## src/rtl/store_coalescer_pkg.sv

```systemverilog
// Shared state type and bus-slicing helpers for the store coalescer.
package store_coalescer_pkg;

    typedef enum logic [1:0] {
        IDLE    = 2'd0,
        COLLECT = 2'd1,
        ISSUE   = 2'd2,
        ACK     = 2'd3
    } state_t;

    // Offset of element idx inside a flat LSB-first bus of width-bit elements.
    function automatic int slice_lsb(input int idx, input int width);
        return idx * width;
    endfunction

    function automatic int timer_width(input int timeout);
        return (timeout > 1) ? $clog2(timeout) : 1;
    endfunction

endpackage

```

## src/rtl/store_row_regfile.sv

```systemverilog
// Row staging register file: one write port per lane, one row read port with write-through bypass.
module store_row_regfile
    import store_coalescer_pkg::*;
#(
    parameter int NUM_CORES  = 4,
    parameter int DATA_W     = 16,
    parameter int ROW_ADDR_W = 4
) (
    input  logic                            clk,
    input  logic                            rst_n,
    input  logic [NUM_CORES-1:0]            wr_en,
    input  logic [NUM_CORES*ROW_ADDR_W-1:0] wr_addr,
    input  logic [NUM_CORES*DATA_W-1:0]     wr_data,
    input  logic [ROW_ADDR_W-1:0]           rd_addr,
    output logic [NUM_CORES*DATA_W-1:0]     rd_data
);
    localparam int NUM_ROWS = 2 ** ROW_ADDR_W;

    logic [NUM_CORES*DATA_W-1:0] rows [NUM_ROWS];

    always_ff @(posedge clk) begin
        if (!rst_n) begin
            for (int r = 0; r < NUM_ROWS; r++) rows[r] <= '0;
        end else begin
            for (int i = 0; i < NUM_CORES; i++) begin
                if (wr_en[i])
                    rows[wr_addr[slice_lsb(i, ROW_ADDR_W) +: ROW_ADDR_W]][slice_lsb(i, DATA_W) +: DATA_W]
                        <= wr_data[slice_lsb(i, DATA_W) +: DATA_W];
            end
        end
    end

    // Same-cycle writes to the row being read win, so a snapshot taken now sees them.
    always_comb begin
        rd_data = rows[rd_addr];
        for (int i = 0; i < NUM_CORES; i++) begin
            if (wr_en[i] && (wr_addr[slice_lsb(i, ROW_ADDR_W) +: ROW_ADDR_W] == rd_addr))
                rd_data[slice_lsb(i, DATA_W) +: DATA_W] = wr_data[slice_lsb(i, DATA_W) +: DATA_W];
        end
    end

endmodule

```

## src/rtl/store_coalescer.sv

```systemverilog
// Gathers per-core store requests for one row into a single lane-masked memory write.
module store_coalescer
    import store_coalescer_pkg::*;
#(
    parameter int NUM_CORES  = 4,
    parameter int DATA_W     = 16,
    parameter int ROW_ADDR_W = 4,
    parameter int MEM_ADDR_W = 16,
    parameter int TIMEOUT    = 15
) (
    input  logic                            clk,
    input  logic                            rst_n,
    input  logic [NUM_CORES-1:0]            active_mask,
    input  logic [NUM_CORES-1:0]            wr_en,
    input  logic [NUM_CORES*ROW_ADDR_W-1:0] wr_addr,
    input  logic [NUM_CORES*DATA_W-1:0]     wr_data,
    input  logic [NUM_CORES-1:0]            st_req,
    input  logic [NUM_CORES*ROW_ADDR_W-1:0] st_row,
    input  logic [MEM_ADDR_W-1:0]           base_addr,
    output logic [NUM_CORES-1:0]            st_ack,
    output logic                            busy,
    output logic                            mem_valid,
    input  logic                            mem_ready,
    output logic [MEM_ADDR_W-1:0]           mem_addr,
    output logic [NUM_CORES*DATA_W-1:0]     mem_data,
    output logic [NUM_CORES-1:0]            mem_lane_en
);
    localparam int TIMER_W = timer_width(TIMEOUT);
    localparam logic [TIMER_W-1:0] TIMER_LAST = TIMER_W'((TIMEOUT == 0) ? 0 : TIMEOUT - 1);

    state_t                      state;
    logic [ROW_ADDR_W-1:0]       cur_row;
    logic [ROW_ADDR_W-1:0]       first_row;
    logic [ROW_ADDR_W-1:0]       match_row;
    logic [NUM_CORES-1:0]        pend;
    logic [NUM_CORES-1:0]        req_q;
    logic [NUM_CORES-1:0]        hits;
    logic [NUM_CORES-1:0]        gathered;
    logic [TIMER_W-1:0]          timer;
    logic [NUM_CORES*DATA_W-1:0] rd_data;
    logic [NUM_CORES*DATA_W-1:0] snapshot;
    logic [MEM_ADDR_W-1:0]       issue_addr;
    logic                        covered;
    logic                        timed_out;

    store_row_regfile #(
        .NUM_CORES  (NUM_CORES),
        .DATA_W     (DATA_W),
        .ROW_ADDR_W (ROW_ADDR_W)
    ) u_regfile (
        .clk     (clk),
        .rst_n   (rst_n),
        .wr_en   (wr_en),
        .wr_addr (wr_addr),
        .wr_data (wr_data),
        .rd_addr (cur_row),
        .rd_data (rd_data)
    );

    assign req_q = st_req & active_mask;

    // Lowest-index requester picks the row for a new round.
    always_comb begin
        first_row = '0;
        for (int i = NUM_CORES - 1; i >= 0; i--) begin
            if (req_q[i]) first_row = st_row[slice_lsb(i, ROW_ADDR_W) +: ROW_ADDR_W];
        end
    end

    assign match_row = (state == IDLE) ? first_row : cur_row;

    always_comb begin
        hits = '0;
        for (int i = 0; i < NUM_CORES; i++)
            hits[i] = req_q[i] && (st_row[slice_lsb(i, ROW_ADDR_W) +: ROW_ADDR_W] == match_row);
    end

    assign gathered  = pend | hits;
    assign covered   = (active_mask & ~gathered) == '0;
    assign timed_out = (TIMEOUT != 0) && (timer == TIMER_LAST);

    always_ff @(posedge clk) begin
        if (!rst_n) begin
            state   <= IDLE;
            cur_row <= '0;
            pend    <= '0;
            timer   <= '0;
        end else begin
            case (state)
                IDLE: begin
                    if (|req_q) begin
                        cur_row <= first_row;
                        pend    <= hits;
                        timer   <= '0;
                        state   <= COLLECT;
                    end
                end
                COLLECT: begin
                    pend <= gathered;
                    if (covered || timed_out) begin
                        snapshot   <= rd_data;
                        issue_addr <= base_addr + MEM_ADDR_W'(cur_row);
                        state      <= ISSUE;
                    end else begin
                        timer <= timer + TIMER_W'(1);
                    end
                end
                ISSUE: begin
                    if (mem_ready) state <= ACK;
                end
                ACK: begin
                    pend  <= '0;
                    state <= IDLE;
                end
                default: state <= IDLE;
            endcase
        end
    end

    // Memory-side outputs are held at zero outside ISSUE.
    assign busy        = (state != IDLE);
    assign mem_valid   = (state == ISSUE);
    assign mem_addr    = mem_valid ? issue_addr : '0;
    assign mem_data    = mem_valid ? snapshot : '0;
    assign mem_lane_en = mem_valid ? pend : '0;
    assign st_ack      = (state == ACK) ? pend : '0;

endmodule
```

## config.mk

```make
export PLATFORM = ihp-sg13g2
export DESIGN_NAME = store_coalescer
export DESIGN_NICKNAME = d
export VERILOG_FILES = /design/src/rtl/store_coalescer_pkg.sv /design/src/rtl/store_row_regfile.sv /design/src/rtl/store_coalescer.sv
export SDC_FILE = /design/constraint.sdc
export NUM_CORES = 2
export LEC_CHECK = 0
export CORE_ASPECT_RATIO = 2
export CORE_MARGIN = 20
export CORE_UTILIZATION = 63
export CTS_CLUSTER_SIZE = 8
export DETAILED_ROUTE_END_ITERATION = 12
export DONT_BUFFER_PORTS = 1
export PLACE_DENSITY = 0.81
export REMOVE_ABC_BUFFERS = 1
export SYNTH_ARGS = -nofsm -noshare
export SYNTH_HDL_FRONTEND = slang
export SYNTH_HIERARCHICAL = 1
export SYNTH_SLANG_ARGS = --single-unit
```

## constraint.sdc

```tcl
create_clock -name clk -period 2.4 [get_ports clk]
set_input_delay 0.12 -clock clk [delete_from_list [all_inputs] [get_ports clk]]
set_output_delay 0.12 -clock clk [all_outputs]
set_load 0.02 [all_outputs]
```

==> flow_metrics.py <==
metrics = {
    "detailed_routing": {
        "route.antenna.remaining_nets": 0,
        "drt-wirelength-per-cell_um": 31.67,
        "drt_pre_antenna_iters": 7,
        "vias_per_cell": 6.452,
        "routed_wl_um": 243300,
        "drt_drc_violations_left": 0,
        "1st_iter_drt_viols": 3999,
        "num_vias": 49580,
    },
    "yosys": {
        "syn_area_per_cell_um2": 18.93,
        "muxShareOfSynthArea": 0.1218,
        "ys_seq_area_frac": 0.4855,
        "syn-instance-count": 5959,
        "synth_comb_area_leader": "simple AND/OR/NAND/NOR gates",
        "ys_seq_elements": 1118,
        "synthTopCellsByArea": "dfrbpq_1 (49%), nand2_1 (13%), o21ai_1 (8.5%)",
        "synth.cell_area_um2": 112800,
        "main_flop_type_after_synthesis": "dfrbpq_1",
        "synth_largest_type_area_fraction": 0.4855,
        "synth_compound_gate_area_share": 0.09715,
        "post-synth-top-area-cell": "dfrbpq_1",
        "synthDistinctLibCells": 40,
        "post_synth_xor_area_fraction": 0.005661,
        "post_synth_and_or_nand_nor_area_fraction": 0.1688,
        "ys_warn_count": 4,
    },
    "sta": {
        "final-max-slew-violation-count": 0,
        "finalCritPeriodShare": 0.9867,
        "achievable-frequency_mhz": 422.3,
        "timing_worst_slew_pin_value_ps": 470.8,
        "period_minus_slack_ps": 2368,
        "number_of_max_fanout_violations_in_the_final_report": 1,
        "relSlewSlack": 0.8122,
        "fin_tns_setup_ps": 0,
        "rsz0062_at_grt": "yes",
        "final.setup_skew_ps": 19.86,
        "worst_slack_ps": 31.80,
        "final_hold_viol_count": 0,
        "setup-violations-final": 0,
    },
    "global_route": {
        "track_usage": 0.1387,
        "grt_pass1_wl_um": 353100,
        "grt_antenna_before_repair": 1,
        "grt_remaining_overflow": 0,
        "first_global_vias": 45950,
        "grt_start_max_net_pins": 18,
    },
    "die": {
        "die_area_um2": 216600,
        "die_width_um": 339.2,
        "ioPinCount": 217,
        "num_tap_cells": 0,
        "dieHeight_um": 638.4,
        "total_core_area_um2": 177500,
        "initial_utilization": 0.6357,
        "placementRows": 157,
    },
    "power": {
        "intPower_mw": 39.96,
        "power_per_cell_area_nw_per_um2": 376.7,
        "p_comb_frac": 0.081,
        "power_switching_share": 0.1685,
        "pwr-share-clk": 0.379,
        "vdd.ir_drop.worst_mv": 15.62,
        "netSwitchingPower_mw": 8.099,
        "leakage_nw": 4024,
        "share_seq_of_total_power": 0.540,
    },
    "clocking": {
        "cts.reportedPaths.clkPinSlew_ps": 20,
        "clock_sink_count": 1118,
        "root_buffer": "buf_16",
        "cts_tree": "built",
        "cts-root-to-sink-buffers": 4,
        "ctsHtreeMaxLevel": 5,
        "clk_latency_ps": 430,
        "cts_inserted_buffers": 189,
    },
    "worst_setup_path": {
        "timing.critical_path.fanout_max": 8,
        "startpoint": "cur_row[1]",
        "worstSetupEndpoint": "issue_addr[11]",
        "timing.reg2reg.setup_slack_ps": 30,
        "worst-setup-path-type": "reg -> reg",
        "rr_endpoint": "issue_addr[11]",
        "reg2reg_depth": 11,
        "critical_path.endpoint_type": "flop",
        "timing.rr.start": "cur_row[1]",
        "cp_data_required_time_ps": 2700,
        "crit_path_start_kind": "flop",
        "worst-endpoint-arrival_ps": 2670,
    },
    "final_layout": {
        "final_net_count": 7800,
        "fraction_of_the_core_area_covered_by_cells_at_the_end_of_the_flow": 0.7190,
        "finish.instance_area_um2": 127600,
        "drive_gt1_frac": 0.07483,
        "flow.area_growth_from_synthesis_pct": 13.10,
        "register_area_um2": 54770,
        "number_of_fillers_in_the_final_layout": 7354,
        "stdcell_count": 7684,
        "num_antenna_cells": 0,
        "multi_input_area_um2": 44390,
    },
    "flow_run": {
        "cap_viol_max_count": 0,
    },
    "placed_design": {
        "io_buffers": 0,
        "post_dp_cell_area_um2": 115100,
        "routability_cong": 0.5590,
        "place_inst": 7196,
        "hpwlAfterDp_um": 173400,
        "dp_worst_setup_slack_ps": -124.8,
    },
    "status": {
        "failed_checks": "fanout limit",
        "status": "finished, violations left",
    },
    "hold_path": {
        "hp-class": "in -> reg",
    },
}
[stage by stage]
step | hold slack [ps] | power [mW]
6_report | 73.64 | 48.07
5_1_grt | 17.27 | 48.95
4_1_cts | 2.608 | 47.83
3_5_place_dp | 224.4 | 29.52
3_3_place_gp | 218.3 | 29.47
2_1_floorplan | 205.0 | 30.57
[routing by layer]
| layer | share of wire | GRT usage | vias up | routed length [um] |
|---|---|---|---|---|
| Metal5 | 0.00057 | 0 | - | 138 |
| Metal4 | 0.098 | 0.01370 | 31 | 23760 |
| Metal3 | 0.36 | 0.1762 | 2897 | 87810 |
| Metal2 | 0.54 | 0.3888 | 23030 | 131600 |
| Metal1 | - | - | 23620 | - |
[final cells by class]
cell class / count / area share
Timing Repair Buffer: 1080 / 0.08680
Clock inverter: 1 / 0.00005688
Inverter: 21 / 0.0009527
Clock buffer: 201 / 0.07145
Sequential cell: 1118 / 0.4293
Multi-Input combinational cell: 4145 / 0.3479
Tie cell: 1118 / 0.06359
[synthesized netlist by cell type (6+ instances only)]
cell type  instances
mux2_1           245
nand2_2          102
nor3_2            22
and3_1            10
a21o_1             6
nor3_1            30
a221oi_1           6
nand3_1           32
buf_16            91
a22oi_1           96
buf_8            259
nand2_1         2029
nor4_1             6
and2_1            96
nor4_2            18
nand3b_1          10
buf_2            193
inv_1             19
o21ai_1         1053
buf_4             82
mux4_1           244
nand4_1           11
xnor2_1           20
nand2b_1           9
xor2_1            24
a21oi_1           19
dfrbpq_1        1118
buf_1             48
nor2_1            32
[critical path, cell delays in order (launching register included)]
cell and delay [ps]:
dfrbpq_2 290, buf_8 150, a22oi_1 130, o21ai_1 130
buf_2 120, a21oi_1 110, o21ai_1 210, and2_2 190
nand4_1 210, xnor2_1 160, dlygate4sd3_1 410, mux2_1 140
[kinds of logic (layout without fill, tap and decap cells)]
logic type,after synthesis,count (layout)
XOR/XNOR,44,44
other,2,1118
flip-flops,1118,1118
AND/OR/NAND/NOR,2430,2430
multiplexers,489,489
buffers and inverters,694,1303
AO/OA/AOI/OAI,1182,1182
[cell usage in the layout, fill, tap and decap left out, types with 96 or more instances in the layout]
cell type      synthesis  routed
dfrbpq_1            1118    1116
dlygate4sd3_1          0     138
nand2_2              102     102
buf_16                91     211
nand2_1             2029    2029
a22oi_1               96      96
buf_2                193     105
mux4_1               244     244
o21ai_1             1053    1053
mux2_1               245     245
tiehi                  2    1118
buf_1                 48     726
[registers in the layout (all words and copies together), names as in the netlist]
signal / count
state: 2
u_regfile/rows: 1024
timer: 4
pend: 4
snapshot: 64
cur_row: 4
issue_addr: 16
[worst min-delay path by stage]
stage	startpoint	endpoint	slack, ps	depth (start not counted)
6_report	base_addr[13]	issue_addr[14]	70	3
5_1_grt	base_addr[13]	issue_addr[14]	20	3
4_1_cts	wr_addr[0]	u_regfile/rows[7][15]	3	4
3_5_place_dp	wr_data[27]	u_regfile/rows[1][27]	220	2
3_3_place_gp	wr_data[12]	u_regfile/rows[12][12]	220	2
2_1_floorplan	rst_n	pend[2]	210	2
[power by group through the flow]
| stage | sequential, mW | clock (mW) | combinational (mW) |
|---|---|---|---|
| 2_1_floorplan | 26.4 | 0 | 4.17 |
| 3_3_place_gp | 26.1 | 0 | 3.34 |
| 3_5_place_dp | 26.1 | 0 | 3.38 |
| 4_1_cts | 25.9 | 18.1 | 3.75 |
| 5_1_grt | 26.0 | 18.8 | 4.14 |
| 6_report | 25.9 | 18.2 | 3.92 |
[timing repair]
action	CTS	global route
hold buffers	138	0
setup buffers	0	4
setup endpoints to repair	0	78
hold endpoints to repair	1112	0
resized for setup	0	11
Note: power is estimated with default switching activity, not from simulation.
